File: src/rtl/mrv1_rf_wb_arb.sv
// Register file write-port controller: round-robin writeback arbitration plus thread zeroing sweeps.
// Define MRV1_RF_INIT_CLEAR_EN to zero every thread's registers after each reset release.
module mrv1_rf_wb_arb #(
    parameter int DATA_WIDTH_P    = 32,
    parameter int NUM_TW_P        = 8,
    parameter int rf_addr_width_p = 5,
    parameter int NUM_REQ_P       = 3,
    localparam int twid_width_lp  = $clog2(NUM_TW_P)
) (
    input  logic                                 clk_i,
    input  logic                                 rst_i,
    input  logic [NUM_REQ_P-1:0]                 req_valid_i,
    output logic [NUM_REQ_P-1:0]                 req_ready_o,
    input  logic [NUM_REQ_P*twid_width_lp-1:0]   req_twid_i,
    input  logic [NUM_REQ_P*rf_addr_width_p-1:0] req_addr_i,
    input  logic [NUM_REQ_P*DATA_WIDTH_P-1:0]    req_data_i,
    input  logic                                 clr_valid_i,
    input  logic [twid_width_lp-1:0]             clr_twid_i,
    output logic                                 clr_ready_o,
    output logic                                 busy_o,
    output logic [twid_width_lp-1:0]             rd_twid_o,
    output logic                                 rd_w_en_o,
    output logic [rf_addr_width_p-1:0]           rd_addr_o,
    output logic [DATA_WIDTH_P-1:0]              rd_data_o
);

    localparam int ptr_width_lp = $clog2(NUM_REQ_P);

    typedef enum logic [1:0] {
        RUN        = 2'd0,
        THR_CLEAR  = 2'd1
`ifdef MRV1_RF_INIT_CLEAR_EN
        ,INIT_CLEAR = 2'd2
`endif
    } state_e;

`ifdef MRV1_RF_INIT_CLEAR_EN
    localparam state_e reset_state_lp = INIT_CLEAR;
    logic [twid_width_lp+rf_addr_width_p-1:0] init_cnt_q;
`else
    localparam state_e reset_state_lp = RUN;
`endif

    state_e                        state_q, state_d;
    logic [rf_addr_width_p-1:0]    thr_cnt_q;
    logic [twid_width_lp-1:0]      clr_twid_q;
    logic [ptr_width_lp-1:0]       last_grant_q;
    logic [ptr_width_lp-1:0]       grant_idx;
    logic                          grant_vld;
    int unsigned                   cand;
    logic                          run_active, arb_en, wb_hs, clr_hs;
    logic [twid_width_lp-1:0]      sel_twid;
    logic [rf_addr_width_p-1:0]    sel_addr;
    logic [DATA_WIDTH_P-1:0]       sel_data;
    logic                          rd_w_en_d;
    logic [twid_width_lp-1:0]      rd_twid_d;
    logic [rf_addr_width_p-1:0]    rd_addr_d;
    logic [DATA_WIDTH_P-1:0]       rd_data_d;

    // Search starts one past the last accepted requester, wrapping at NUM_REQ_P.
    always_comb begin
        grant_vld = 1'b0;
        grant_idx = '0;
        cand      = 0;
        for (int unsigned k = 1; k <= NUM_REQ_P; k++) begin
            cand = 32'(last_grant_q) + k;
            if (cand >= NUM_REQ_P) cand = cand - NUM_REQ_P;
            if (!grant_vld && req_valid_i[cand[ptr_width_lp-1:0]]) begin
                grant_vld = 1'b1;
                grant_idx = cand[ptr_width_lp-1:0];
            end
        end
    end

    // Readies are held low while reset is asserted, whatever state it forces.
    assign run_active  = rst_i && (state_q == RUN);
    assign arb_en      = run_active && !clr_valid_i;
    assign wb_hs       = arb_en && grant_vld;
    assign clr_hs      = run_active && clr_valid_i;
    assign clr_ready_o = run_active;
    assign busy_o      = (state_q != RUN);
    assign req_ready_o = wb_hs ? (NUM_REQ_P'(1) << grant_idx) : '0;

    assign sel_twid = req_twid_i[grant_idx*twid_width_lp +: twid_width_lp];
    assign sel_addr = req_addr_i[grant_idx*rf_addr_width_p +: rf_addr_width_p];
    assign sel_data = req_data_i[grant_idx*DATA_WIDTH_P +: DATA_WIDTH_P];

    always_ff @(posedge clk_i or negedge rst_i) begin
        if (!rst_i) begin
            state_q      <= reset_state_lp;
            thr_cnt_q    <= '0;
            clr_twid_q   <= '0;
            last_grant_q <= ptr_width_lp'(NUM_REQ_P - 1);
            rd_w_en_o    <= 1'b0;
            rd_twid_o    <= '0;
            rd_addr_o    <= '0;
            rd_data_o    <= '0;
`ifdef MRV1_RF_INIT_CLEAR_EN
            init_cnt_q   <= '0;
`endif
        end else begin
            state_q   <= state_d;
            rd_w_en_o <= rd_w_en_d;
            rd_twid_o <= rd_twid_d;
            rd_addr_o <= rd_addr_d;
            rd_data_o <= rd_data_d;
            thr_cnt_q <= (state_q == THR_CLEAR) ? thr_cnt_q + 1'b1 : '0;
            if (wb_hs) last_grant_q <= grant_idx;
            if (clr_hs) clr_twid_q <= clr_twid_i;
`ifdef MRV1_RF_INIT_CLEAR_EN
            init_cnt_q <= (state_q == INIT_CLEAR) ? init_cnt_q + 1'b1 : '0;
`endif
        end
    end

    always_comb begin
        state_d = state_q;
        case (state_q)
            RUN:       if (clr_valid_i) state_d = THR_CLEAR;
            THR_CLEAR: if (thr_cnt_q == '1) state_d = RUN;
`ifdef MRV1_RF_INIT_CLEAR_EN
            INIT_CLEAR: if (init_cnt_q == '1) state_d = RUN;
`endif
            default:   state_d = RUN;
        endcase
    end

    // Next values of the registered write port; fields hold when no write is issued.
    always_comb begin
        rd_w_en_d = 1'b0;
        rd_twid_d = rd_twid_o;
        rd_addr_d = rd_addr_o;
        rd_data_d = rd_data_o;
        case (state_q)
            RUN: begin
                if (wb_hs) begin
                    rd_w_en_d = (sel_addr != '0);
                    rd_twid_d = sel_twid;
                    rd_addr_d = sel_addr;
                    rd_data_d = sel_data;
                end
            end
            THR_CLEAR: begin
                rd_w_en_d = 1'b1;
                rd_twid_d = clr_twid_q;
                rd_addr_d = thr_cnt_q;
                rd_data_d = '0;
            end
`ifdef MRV1_RF_INIT_CLEAR_EN
            INIT_CLEAR: begin
                rd_w_en_d              = 1'b1;
                {rd_twid_d, rd_addr_d} = init_cnt_q;
                rd_data_d              = '0;
            end
`endif
            default: ;
        endcase
    end

endmodule

File: config.mk
export PLATFORM = ihp-sg13g2
export DESIGN_NAME = mrv1_rf_wb_arb
export DESIGN_NICKNAME = d
export VERILOG_FILES = /design/src/rtl/mrv1_rf_wb_arb.sv
export SDC_FILE = /design/constraint.sdc
export NUM_CORES = 1
export LEC_CHECK = 0
export BUFFER_PORTS_ARGS = -buffer_cell sg13g2_buf_2
export CAP_MARGIN = 20
export CORE_MARGIN = 20
export CORE_UTILIZATION = 44
export CTS_CLUSTER_SIZE = 4
export DETAILED_ROUTE_END_ITERATION = 8
export PLACE_DENSITY = 0.78
export SLEW_MARGIN = 20
export SYNTH_ARGS = -nofsm -noshare
export SYNTH_HDL_FRONTEND = slang
export SYNTH_SLANG_ARGS = --single-unit
File: constraint.sdc
create_clock -name clk_i -period 1.1 [get_ports clk_i]
set_input_delay 0.22 -clock clk_i [delete_from_list [all_inputs] [get_ports clk_i]]
set_output_delay 0.22 -clock clk_i [all_outputs]
set_load 0.01 [all_outputs]
==> results by group, run 1 <==
Outcome
  – Run status: complete, but fails checks
  – Failing checks: negative setup slack

Floorplanning
  – Die area: 23,800 µm²
  – Tap cells: 0
  – Initial core utilization: 0.461
  – Row Count: 29
  – Die height: 154 µm
  – # IOs: 175
  – Core area: 12,500 µm²
  – Die width: 154 µm

Setup path
  – Cell at the slowest stage of the critical path: a221oi_1
  – CP max FO: 7
  – Max incr delay on CP: 0.23 ns
  – Arr. time, crit path: 1.18 ns
  – Worst path depth: 6
  – Worst R2R Path Depth: 8
  – Crit start category: register
  – Required time worst endpoint: 0.88 ns
  – WS Path Type: register to output port
  – CP top delay family: buffers and inverters
  – Buf/Inv on CP: 3
  – Cell Chain, Critical Path: and2_1 > a221oi_1 > buf_2 > buf_8 > and2_1 > buf_2
  – Critical path endpoint category: output port

Timing
  – RSZ-0062 raised after global routing: yes
  – Crit share post-route: 1.28
  – Hold WS: 0.193 ns
  – Slew Limit Headroom: 0.910
  – Fin Setup TNS: -7.88 ns
  – Final Setup Violations: 45
  – Layout Skew: 0.00896 ns
  – Least-Margin Pin Slew: 0.225 ns
  – Max-fanout violation count: 0
  – Period minus WS final: 1.40 ns
  – Fmax: 0.712 GHz
  – Min setup slack post-route: -0.304 ns
  – Max-slew violation count: 0
  – Hold Vio Cnt, Final: 0

Synth
  – Syn_area_per_cell: 14.7 µm²
  – Yosys Warn Count: 1
  – Most common cell in the netlist: nand2b_1
  – Largest area contributor in the netlist: dfrbpq_1
  – Top cell type's share of synthesized area: 0.443
  – Post-synth top cells: 68 x nand2b_1, 52 x dfrbpq_1, 39 x nand2_1
  – Unique masters post-synth: 27
  – FF+latch count, synth: 52
  – Ranking of synthesized cells by area: dfrbpq_1 44%, nand2b_1 11%, nand4_1 6.2%, o21ai_1 6.0%, or2_1 5.5%
  – Post-synthesis sequential area ratio: 0.443
  – Synthesized cell area: 5750 µm²
  – Ys flop type: dfrbpq_1
  – Syn Inst Count: 390
  – Synthesized net count: 519

Worst hold path
  – Hold depth: 2
  – Worst hold path class: input pin to register

Global routing
  – Vias in the first global route: 3,753
  – Global-route wire length before repair: 25,700 µm
  – Largest net degree at the start of global routing: 9
  – Metal2 Track Usage GR: 0.243
  – Global-route usage over all layers: 0.0954
  – Total gr overflow: 0
  – Most Used Layer, Global Route: Metal2
  – Initial antenna violation count: 0
  – Metal3 Usage GRT: 0.149
  – GR Util Metal4: 0.00116

Route
  – Routed Antenna Nets: 0
  – Vias: 3,668
  – Post-DR wirelength/cell: 26.3 µm
  – Drt pass-1 iters: 4
  – Drc violations: 0
  – Initial DRC count: 167
  – Drt via density: 5.63
  – Drt total wl: 17,200 µm

Clock tree
  – Worst-Skew Late Latency: 0.23 ns
  – Worst-path clk slew: 0.05 ns
  – Clock buffer depth: 2
  – Clock Sinks: 52
  – Num CTS Buffers: 9
  – CTS tree: built
  – H-Tree Depth: 3
  – Clk root buf: buf_4
  – Hold-fix buffers at CTS: 0

Finish
  – Final Util: 0.695
  – Area of the multi-input gates: 2940 µm²
  – FILL cells: 598
  – Diode count: 0
  – Area Overhead vs Synth: 50.8%
  – Layout cell share with drive strength beyond 1: 0.390
  – Layout net count: 779
  – Final Instance Area: 8670 µm²
  – Storage cell area: 2550 µm²

Placement
  – GPL Wtd Cong: 0.599
  – Hpwl dp: 14,000 µm
  – DP Area: 7900 µm²
  – Buffers on Ports: 174

Run
  – Max cap viols: 0

Power and ir drop
  – VDD IR-drop max: 0.00862 V
  – Tot Pwr: 5.12 mW
  – Pwr dens: 590 nW/µm²
  – P_leak: 309 nW
==> path summary, 6_finish.rpt <==
path	endpoint	slack [ns]	start
hold / removal	clr_twid_q[0]$_DFFE_PN0P_	0.19	clr_twid_i[0]
min in group asynchronous	rd_addr_o[4]$_DFFE_PN0P_	0.40	rst_i
max in group asynchronous	rd_data_o[12]$_DFFE_PN0P_	0.24	rst_i
hold reg to reg	rd_data_o[26]$_DFFE_PN0P_	0.30	rd_data_o[26]$_DFFE_PN0P_
setup / recovery	req_ready_o[1]	-0.30	last_grant_q[0]$_DFFE_PN0P_
setup reg to reg	rd_twid_o[2]$_DFFE_PN0P_	-0.23	last_grant_q[0]$_DFFE_PN0P_
==> cell usage in the layout, fill, tap and decap left out, drive strengths merged <==
master / count
buf: 286
nand4: 33
o21ai: 38
xor2: 3
nor2b: 6
and2: 5
and3: 2
nor3: 12
a21oi: 13
mux2: 10
a21o: 2
a221oi: 6
nand2b: 68
a22oi: 5
xnor2: 1
nand2: 39
nand3: 2
or2: 35
nand3b: 2
inv: 18
nor2: 14
dfrbpq: 52
==> cells by family (layout without fill, tap and decap cells) <==
logic type | count (synthesis) | after routing | synth area share
compound gates | 64 | 64 | 0.109
simple gates | 218 | 218 | 0.342
xor+xnor | 4 | 4 | 0.0101
buf+inv | 42 | 304 | 0.0637
flops | 52 | 52 | 0.443
mux | 10 | 10 | 0.0316
==> cell type report <==
class | instances | share of cell area
clock buffer | 9 | 0.0151
clock inverter | 4 | 0.00251
inverter | 14 | 0.00879
multi-input combinational | 296 | 0.339
sequential | 52 | 0.294
timing repair buffer | 277 | 0.340
==> report_power, final <==
group          total [mW]  internal (mW)  switching, mW
combinational        1.38          0.781          0.603
sequential           3.01           2.89          0.126
clock               0.722          0.313          0.408
total                5.12           3.98           1.14
==> stage by stage <==
stage,setup slack [ns],std cells
finish,-0.304,652
global route,-0.387,652
CTS,-0.244,644
detailed placement,-0.240,616
global placement,-0.208,616
floorplan,-0.0387,390
==> flip-flops by register name, summed over array words and instances, names as in the netlist <==
signal	count
rd_addr_o	5
state_q	1
clr_twid_q	3
rd_data_o	32
rd_w_en_o	1
last_grant_q	2
rd_twid_o	3
thr_cnt_q	5
==> metal layers <==
layer	share of wire	wire (µm)	up-vias
Metal1	-	-	1887
Metal2	0.53	9090	1662
Metal3	0.44	7500	119
Metal4	0.033	572	0
Metal5	0	0	-
==> timing repair <==
action	in CTS	in global routing
resized for setup	47	25
setup buffers	19	13
setup endpoints to repair	46	46
pin swaps	29	32
Power figures use the tool's default switching activity.
==> inputs of run 2 (changes only) <==
Settings changed: CORE_UTILIZATION 44 to 31, CTS_BUF_LIST from default to sg13g2_buf_4, PLACE_DENSITY 0.78 to 0.58.
==> run 2 against run 1 <==
  * The run still ends with negative setup slack unresolved
  * Critical path depth is the same
  * Combinational power is essentially flat
  * First-iteration DRC count shrank 43%
  * Routed wire length grew 0.71%
  * Sequential share of layout area grew 0.31 points
  * Critical path type unchanged
  * Highest routed layer unchanged
==> results by group, run 2 (synthesis gave the netlist of run 1 again) <==
Outcome
  – Run status: complete, but fails checks (unchanged)
  – Failing checks: negative setup slack (unchanged)

Route
  – Drt via density: 5.32 (was 5.63)
  – Drt pass-1 iters: 4 (unchanged)
  – Drt total wl: 17,300 µm (was 17,200 µm)
  – Drc violations: 0 (unchanged)
  – Metal4 wire len: 168 µm (was 572 µm)
  – Post-DR wirelength/cell: 26.4 µm (was 26.3 µm)
  – Vias: 3,483 (was 3,668)
  – Routed Antenna Nets: 0 (unchanged)
  – WL Metal2: 8910 µm (was 9090 µm)
  – Metal3 wire len: 8200 µm (was 7500 µm)
  – Initial DRC count: 95 (was 167)

Finish
  – FILL cells: 1,120 (was 598)
  – Most frequent cells in the layout: 197 x buf_2, 68 x nand2b_1, 56 x buf_1 (was 188 x buf_2, 68 x nand2b_1, 55 x buf_1)
  – Cell Count, Final, Fillers Out: 655 (was 652)
  – Layout net count: 782 (was 779)
  – Biggest register: rd_data_o (unchanged)
  – Area of the multi-input gates: 2920 µm² (was 2940 µm²)
  – Diode count: 0 (unchanged)
  – Layout cell share with drive strength beyond 1: 0.388 (was 0.390)
  – Area Overhead vs Synth: 49.2% (was 50.8%)
  – Final Instance Area: 8580 µm² (was 8670 µm²)
  – Largest regs: rd_data_o (32), rd_addr_o (5), thr_cnt_q (5) (unchanged)
  – Storage cell area: 2550 µm² (unchanged)
  – Most common cell after layout, fill and taps aside: buf_2 (unchanged)
  – Number of flip-flops in the largest register: 32 (unchanged)

Global routing
  – GR Util Metal4: 0 (was 0.00116)
  – Most Used Layer, Global Route: Metal2 (unchanged)
  – Largest net degree at the start of global routing: 9 (unchanged)
  – Global-route wire length before repair: 25,800 µm (was 25,700 µm)
  – Metal2 Track Usage GR: 0.176 (was 0.243)
  – Global-route usage over all layers: 0.0743 (was 0.0954)
  – Metal3 Usage GRT: 0.127 (was 0.149)
  – Vias in the first global route: 3,806 (was 3,753)
  – Initial antenna violation count: 0 (unchanged)
  – Total gr overflow: 0 (unchanged)

Placement
  – Hpwl dp: 14,700 µm (was 14,000 µm)
  – DP Area: 8040 µm² (was 7900 µm²)
  – Buffers on Ports: 174 (unchanged)
  – Post-Place Cells: 627 (was 616)
  – GPL Wtd Cong: 0.602 (was 0.599)

Floorplanning
  – Tap cells: 0 (unchanged)
  – Die height: 176 µm (was 154 µm)
  – Row Count: 35 (was 29)
  – Core area: 18,000 µm² (was 12,500 µm²)
  – # IOs: 175 (unchanged)
  – Die width: 176 µm (was 154 µm)
  – Die area: 31,000 µm² (was 23,800 µm²)
  – Initial core utilization: 0.320 (was 0.461)

Timing
  – Final Setup Violations: 43 (was 45)
  – Slew Limit Headroom: 0.901 (was 0.910)
  – Layout Skew: 0.00703 ns (was 0.00896 ns)
  – Fmax: 0.761 GHz (was 0.712 GHz)
  – Hold Vio Cnt, Final: 0 (unchanged)
  – RSZ-0062 raised after global routing: yes (unchanged)
  – Period minus WS final: 1.31 ns (was 1.40 ns)
  – Max-slew violation count: 0 (unchanged)
  – Max-fanout violation count: 0 (unchanged)
  – Crit share post-route: 1.19 (was 1.28)
  – Least-Margin Pin Slew: 0.249 ns (was 0.225 ns)
  – Hold WS: 0.182 ns (was 0.193 ns)
  – Min setup slack post-route: -0.214 ns (was -0.304 ns)

Setup path
  – Max incr delay on CP: 0.21 ns (was 0.23 ns)
  – Setup crit end: req_ready_o[1] (unchanged)
  – Critical path endpoint category: output port (unchanged)
  – Cell mode on critical path: buf_2
  – Crit start category: register (unchanged)
  – CP max FO: 5 (was 7)
  – Flop2flop setup slack: -0.20 ns (was -0.23 ns)
  – Reg-to-Reg Start: last_grant_q[0]$_DFFE_PN0P_ (unchanged)
  – WS Path Type: register to output port (unchanged)
  – Worst path depth: 6 (unchanged)
  – Required time worst endpoint: 0.88 ns (about the same)
  – Cell at the slowest stage of the critical path: dfrbpq_2 (was a221oi_1)
  – Worst R2R Path Depth: 9 (was 8)
  – Arr. time, crit path: 1.09 ns (was 1.18 ns)
  – Cell Chain, Critical Path: and2_2 > a221oi_1 > buf_2 > buf_8 > and2_1 > buf_2 (was and2_1 > a221oi_1 > buf_2 > buf_8 > and2_1 > buf_2)
  – Critical R2R Capture: rd_addr_o[3]$_DFFE_PN0P_ (was rd_twid_o[2]$_DFFE_PN0P_)
  – Buf/Inv on CP: 3 (unchanged)
  – Crit path from: last_grant_q[0]$_DFFE_PN0P_ (unchanged)
  – CP top delay family: buffers and inverters (unchanged)

Worst hold path
  – Critical hold path startpoint: clr_twid_i[2] (was clr_twid_i[0])
  – Worst hold path class: input pin to register (unchanged)

Clock tree
  – Num CTS Buffers: 9 (unchanged)
  – H-Tree Depth: 3 (unchanged)
  – Hold-fix buffers at CTS: 0 (unchanged)
  – Clock buffer depth: 2 (unchanged)
  – Worst-path clk slew: 0.05 ns (about the same)
  – Clk root buf: buf_4 (unchanged)
  – Clock Sinks: 52 (unchanged)
  – CTS tree: built (unchanged)
  – Worst-Skew Late Latency: 0.23 ns (about the same)

Power and ir drop
  – Tot Pwr: 5.10 mW (was 5.12 mW)
  – P_leak: 639 nW (was 309 nW)
  – VDD IR-drop max: 0.0117 V (was 0.00862 V)
  – Pwr dens: 594 nW/µm² (was 590 nW/µm²)

Run
  – Max cap viols: 0 (unchanged)
run 2: cell count changes in the layout (fill, tap and decap cells not counted):
cell / delta
nor3_2: -4
nor2b_2: +1
buf_1: +1
nor2b_1: -1
buf_8: -6
and2_1: -1
nor3_1: +4
and2_2: +1
buf_4: -1
buf_2: +9
run 2: how the worst min path moves through the flow:
stage | end | cells after the start
after CTS | clr_twid_q[0]$_DFFE_PN0P_ | 2
final | clr_twid_q[2]$_DFFE_PN0P_ | 2
after floorplan | rd_addr_o[4]$_DFFE_PN0P_ | 2
after global placement | rd_data_o[6]$_DFFE_PN0P_ | 2
after global routing | clr_twid_q[2]$_DFFE_PN0P_ | 2
after detailed placement | rd_data_o[22]$_DFFE_PN0P_ | 2
run 2: area by class of cell:
type	count	share of cell area
timing repair buffer	280	0.336
sequential	52	0.297
multi-input combinational	296	0.340
inverter	14	0.00888
clock inverter	4	0.00254
clock buffer	9	0.0152
run 2: metrics by stage:
| step | setup WS [ns] | utilization | setup TNS, ns |
|---|---|---|---|
| 3_5_place_dp | -0.277 | 0.447 | -9.00 |
| 5_1_grt | -0.305 | 0.477 | -9.59 |
| 6_report | -0.214 | 0.477 | -5.77 |
| 3_3_place_gp | -0.222 | 0.446 | -7.67 |
| 4_1_cts | -0.244 | 0.477 | -6.57 |
| 2_1_floorplan | -0.0387 | - | -0.512 |
run 2: repair_timing:
action,4_1_cts,5_1_grt
endpoints found under the setup margin,46,45
resized for setup,36,7
pin swaps,33,22
setup buffers,15,4
run 2: report_power, final:
group          switching [mW]  internal [mW]
sequential              0.117           2.89
clock                   0.408          0.313
combinational           0.584          0.786
total                    1.11           3.99
run 2: per-layer routing:
| layer | share of wire | vias to the layer above |
|---|---|---|
| Metal2 | 0.52 | 1543 |
| Metal5 | 0 | - |
| Metal4 | 0.0097 | 0 |
| Metal1 | - | 1894 |
| Metal3 | 0.47 | 46 |
==> inputs of run 3 (changes only) <==
Settings changed: SETUP_SLACK_MARGIN from default to 0.3.
==> run 3 against run 2 <==
  * The flow still finishes with violations (negative setup slack)
  * Critical path depth increased by 3
  * Routed wire length rose by 2.1%
  * Maximum frequency fell by 0.70%
  * Die area unchanged
  * Critical path type is now register to register
  * Clock skew down 0.0024 ns
  * Hold slack got worse by 0.015 ns
  * Combinational power is 16% higher
  * Global-route usage grew 0.064 points
==> results by group, run 3 (synthesis gave the netlist of run 1 again) <==
Setup path
  – Max incr delay on CP: 0.22 ns (was 0.21 ns)
  – Cell Chain, Critical Path: and2_2 > a221oi_1 > buf_1 > buf_2 > buf_8 > mux2_1 > nor3_2 > a221oi_1 > mux2_1 (was and2_2 > a221oi_1 > buf_2 > buf_8 > and2_1 > buf_2)
  – Critical path endpoint category: register (was output port)
  – Worst path depth: 9 (was 6)
  – Buf/Inv on CP: 3 (unchanged)
  – Worst R2R Path Depth: 9 (unchanged)
  – Flop2flop setup slack: -0.22 ns (was -0.20 ns)
  – Crit start category: register (unchanged)
  – CP max FO: 5 (unchanged)
  – Required time worst endpoint: 1.23 ns (was 0.88 ns)
  – Reg-to-Reg Start: last_grant_q[0]$_DFFE_PN0P_ (unchanged)
  – Setup crit end: rd_twid_o[1]$_DFFE_PN0P_ (was req_ready_o[1])
  – Critical R2R Capture: rd_twid_o[1]$_DFFE_PN0P_ (was rd_addr_o[3]$_DFFE_PN0P_)
  – CP top delay family: multiplexers (was buffers and inverters)
  – Crit path from: last_grant_q[0]$_DFFE_PN0P_ (unchanged)
  – WS Path Type: register to register (was register to output port)
  – Arr. time, crit path: 1.45 ns (was 1.09 ns)
  – Cell at the slowest stage of the critical path: dfrbpq_2 (unchanged)

Finish
  – Cell Count, Final, Fillers Out: 663 (was 655)
  – Biggest register: rd_data_o (unchanged)
  – Area Overhead vs Synth: 59.1% (was 49.2%)
  – Diode count: 0 (unchanged)
  – Layout cell share with drive strength beyond 1: 0.457 (was 0.388)
  – FILL cells: 1,075 (was 1,120)
  – Layout net count: 790 (was 782)
  – Most common cell after layout, fill and taps aside: buf_2 (unchanged)
  – Final Instance Area: 9150 µm² (was 8580 µm²)
  – Final Util: 0.509 (was 0.477)
  – Most frequent cells in the layout: 194 x buf_2, 68 x nand2b_1, 49 x buf_1 (was 197 x buf_2, 68 x nand2b_1, 56 x buf_1)
  – Number of flip-flops in the largest register: 32 (unchanged)
  – Largest regs: rd_data_o (32), rd_addr_o (5), thr_cnt_q (5) (unchanged)

Placement
  – DP Area: 8030 µm² (was 8040 µm²)
  – Post-Place Cells: 627 (unchanged)
  – GPL Wtd Cong: 0.589 (was 0.602)
  – Hpwl dp: 14,500 µm (was 14,700 µm)
  – Buffers on Ports: 174 (unchanged)
  – Post-Place Setup Slack: -0.396 ns (was -0.277 ns)

Power and ir drop
  – VDD IR-drop max: 0.00674 V (was 0.0117 V)
  – Pwr dens: 585 nW/µm² (was 594 nW/µm²)
  – Tot Pwr: 5.35 mW (was 5.10 mW)
  – P_leak: 621 nW (was 639 nW)

Clock tree
  – CTS tree: built (unchanged)
  – H-Tree Depth: 3 (unchanged)
  – Num CTS Buffers: 9 (unchanged)
  – Clk root buf: buf_4 (unchanged)
  – Hold-fix buffers at CTS: 0 (unchanged)
  – Clock Sinks: 52 (unchanged)
  – Worst-Skew Late Latency: 0.24 ns (was 0.23 ns)
  – Worst-path clk slew: 0.05 ns (about the same)
  – Clock buffer depth: 2 (unchanged)

Route
  – Routed Antenna Nets: 0 (unchanged)
  – Drt total wl: 17,600 µm (was 17,300 µm)
  – Metal3 wire len: 7740 µm (was 8200 µm)
  – Drc violations: 0 (unchanged)
  – Metal4 wire len: 273 µm (was 168 µm)
  – WL Metal2: 9630 µm (was 8910 µm)
  – Post-DR wirelength/cell: 26.6 µm (was 26.4 µm)
  – Drt via density: 5.39 (was 5.32)
  – Initial DRC count: 143 (was 95)
  – Vias: 3,574 (was 3,483)
  – Drt pass-1 iters: 4 (unchanged)

Floorplanning
  – Row Count: 35 (unchanged)
  – # IOs: 175 (unchanged)
  – Tap cells: 0 (unchanged)
  – Die height: 176 µm (unchanged)
  – Die area: 31,000 µm² (unchanged)
  – Die width: 176 µm (unchanged)
  – Core area: 18,000 µm² (unchanged)
  – Initial core utilization: 0.320 (unchanged)

Timing
  – Period minus WS final: 1.32 ns (was 1.31 ns)
  – Least-Margin Pin Slew: 0.181 ns (was 0.249 ns)
  – Slew Limit Headroom: 0.928 (was 0.901)
  – Min setup slack post-route: -0.224 ns (was -0.214 ns)
  – Max-slew violation count: 0 (unchanged)
  – Fmax: 0.755 GHz (was 0.761 GHz)
  – Final Setup Violations: 45 (was 43)
  – Fin Setup TNS: -5.92 ns (was -5.77 ns)
  – Max-fanout violation count: 0 (unchanged)
  – RSZ-0062 raised after global routing: yes (unchanged)
  – Crit share post-route: 1.20 (was 1.19)
  – Hold Vio Cnt, Final: 0 (unchanged)
  – Layout Skew: 0.00466 ns (was 0.00703 ns)
  – Hold WS: 0.167 ns (was 0.182 ns)

Worst hold path
  – Worst hold path class: input pin to register (unchanged)

Global routing
  – Total gr overflow: 0 (unchanged)
  – Largest net degree at the start of global routing: 9 (unchanged)
  – Initial antenna violation count: 0 (unchanged)
  – Global-route usage over all layers: 0.0749 (was 0.0743)
  – Global-route wire length before repair: 26,300 µm (was 25,800 µm)
  – Vias in the first global route: 3,902 (was 3,806)

Outcome
  – Run status: complete, but fails checks (unchanged)
  – Failing checks: negative setup slack (unchanged)

Run
  – Max cap viols: 0 (unchanged)
==> run 3: changes by cell type in the layout (fill, tap and decap cells not counted), moves of 3 or more <==
cell / delta
buf_1: -7
buf_16: +8
buf_2: -3
buf_4: +4
buf_8: +6
dfrbpq_1: -23
dfrbpq_2: +23
nand2_1: -3
nand2_2: +3
nor2_1: -3
nor2_2: +3
==> run 3: worst min path at each step <==
| stage | from | to | slack, ns | depth (start not counted) |
|---|---|---|---|---|
| finish | clr_twid_i[1] | clr_twid_q[1]$_DFFE_PN0P_ | 0.17 | 2 |
| global route | clr_twid_i[2] | clr_twid_q[2]$_DFFE_PN0P_ | 0.14 | 2 |
| CTS | clr_twid_i[1] | clr_twid_q[1]$_DFFE_PN0P_ | 0.15 | 2 |
| detailed placement | rd_data_o[15]$_DFFE_PN0P_ | rd_data_o[15]$_DFFE_PN0P_ | 0.29 | 2 |
| global placement | rd_data_o[9]$_DFFE_PN0P_ | rd_data_o[9]$_DFFE_PN0P_ | 0.29 | 2 |
| floorplan | thr_cnt_q[4]$_DFF_PN0_ | rd_addr_o[4]$_DFFE_PN0P_ | 0.29 | 2 |
==> run 3: what timing repair did <==
| action | in CTS | in global routing |
|---|---|---|
| pin swaps | 31 | 34 |
| setup endpoints to repair | 92 | 82 |
| resized for setup | 48 | 65 |
| setup buffers | 14 | 9 |
==> run 3: where the power goes <==
part           internal [mW]  switching, mW
combinational          0.952          0.637
clock                  0.313          0.417
sequential              2.91          0.119
==> run 3: routing by layer <==
metal   track usage  share of wire  vias to the layer above
Metal5            0              0                        -
Metal3        0.120           0.44                       50
Metal1            -              -                     1913
Metal4            0          0.015                        0
Metal2        0.187           0.55                     1611
==> run 3: cell type report <==
type                            count  area, µm²  share of cell area
Clock inverter                      4       21.8             0.00238
Multi-Input combinational cell    296       2960               0.323
Inverter                           14       79.8             0.00872
Timing Repair Buffer              288       3370               0.368
Sequential cell                    52       2590               0.283
Clock buffer                        9        131              0.0143
==> run 3: worst reg2reg max path, stage by stage (launching register included) <==
cell	delay (ns)
dfrbpq_2	0.22
and2_2	0.11
a221oi_1	0.19
buf_1	0.11
buf_2	0.08
buf_8	0.08
mux2_1	0.17
nor3_2	0.07
a221oi_1	0.05
mux2_1	0.13
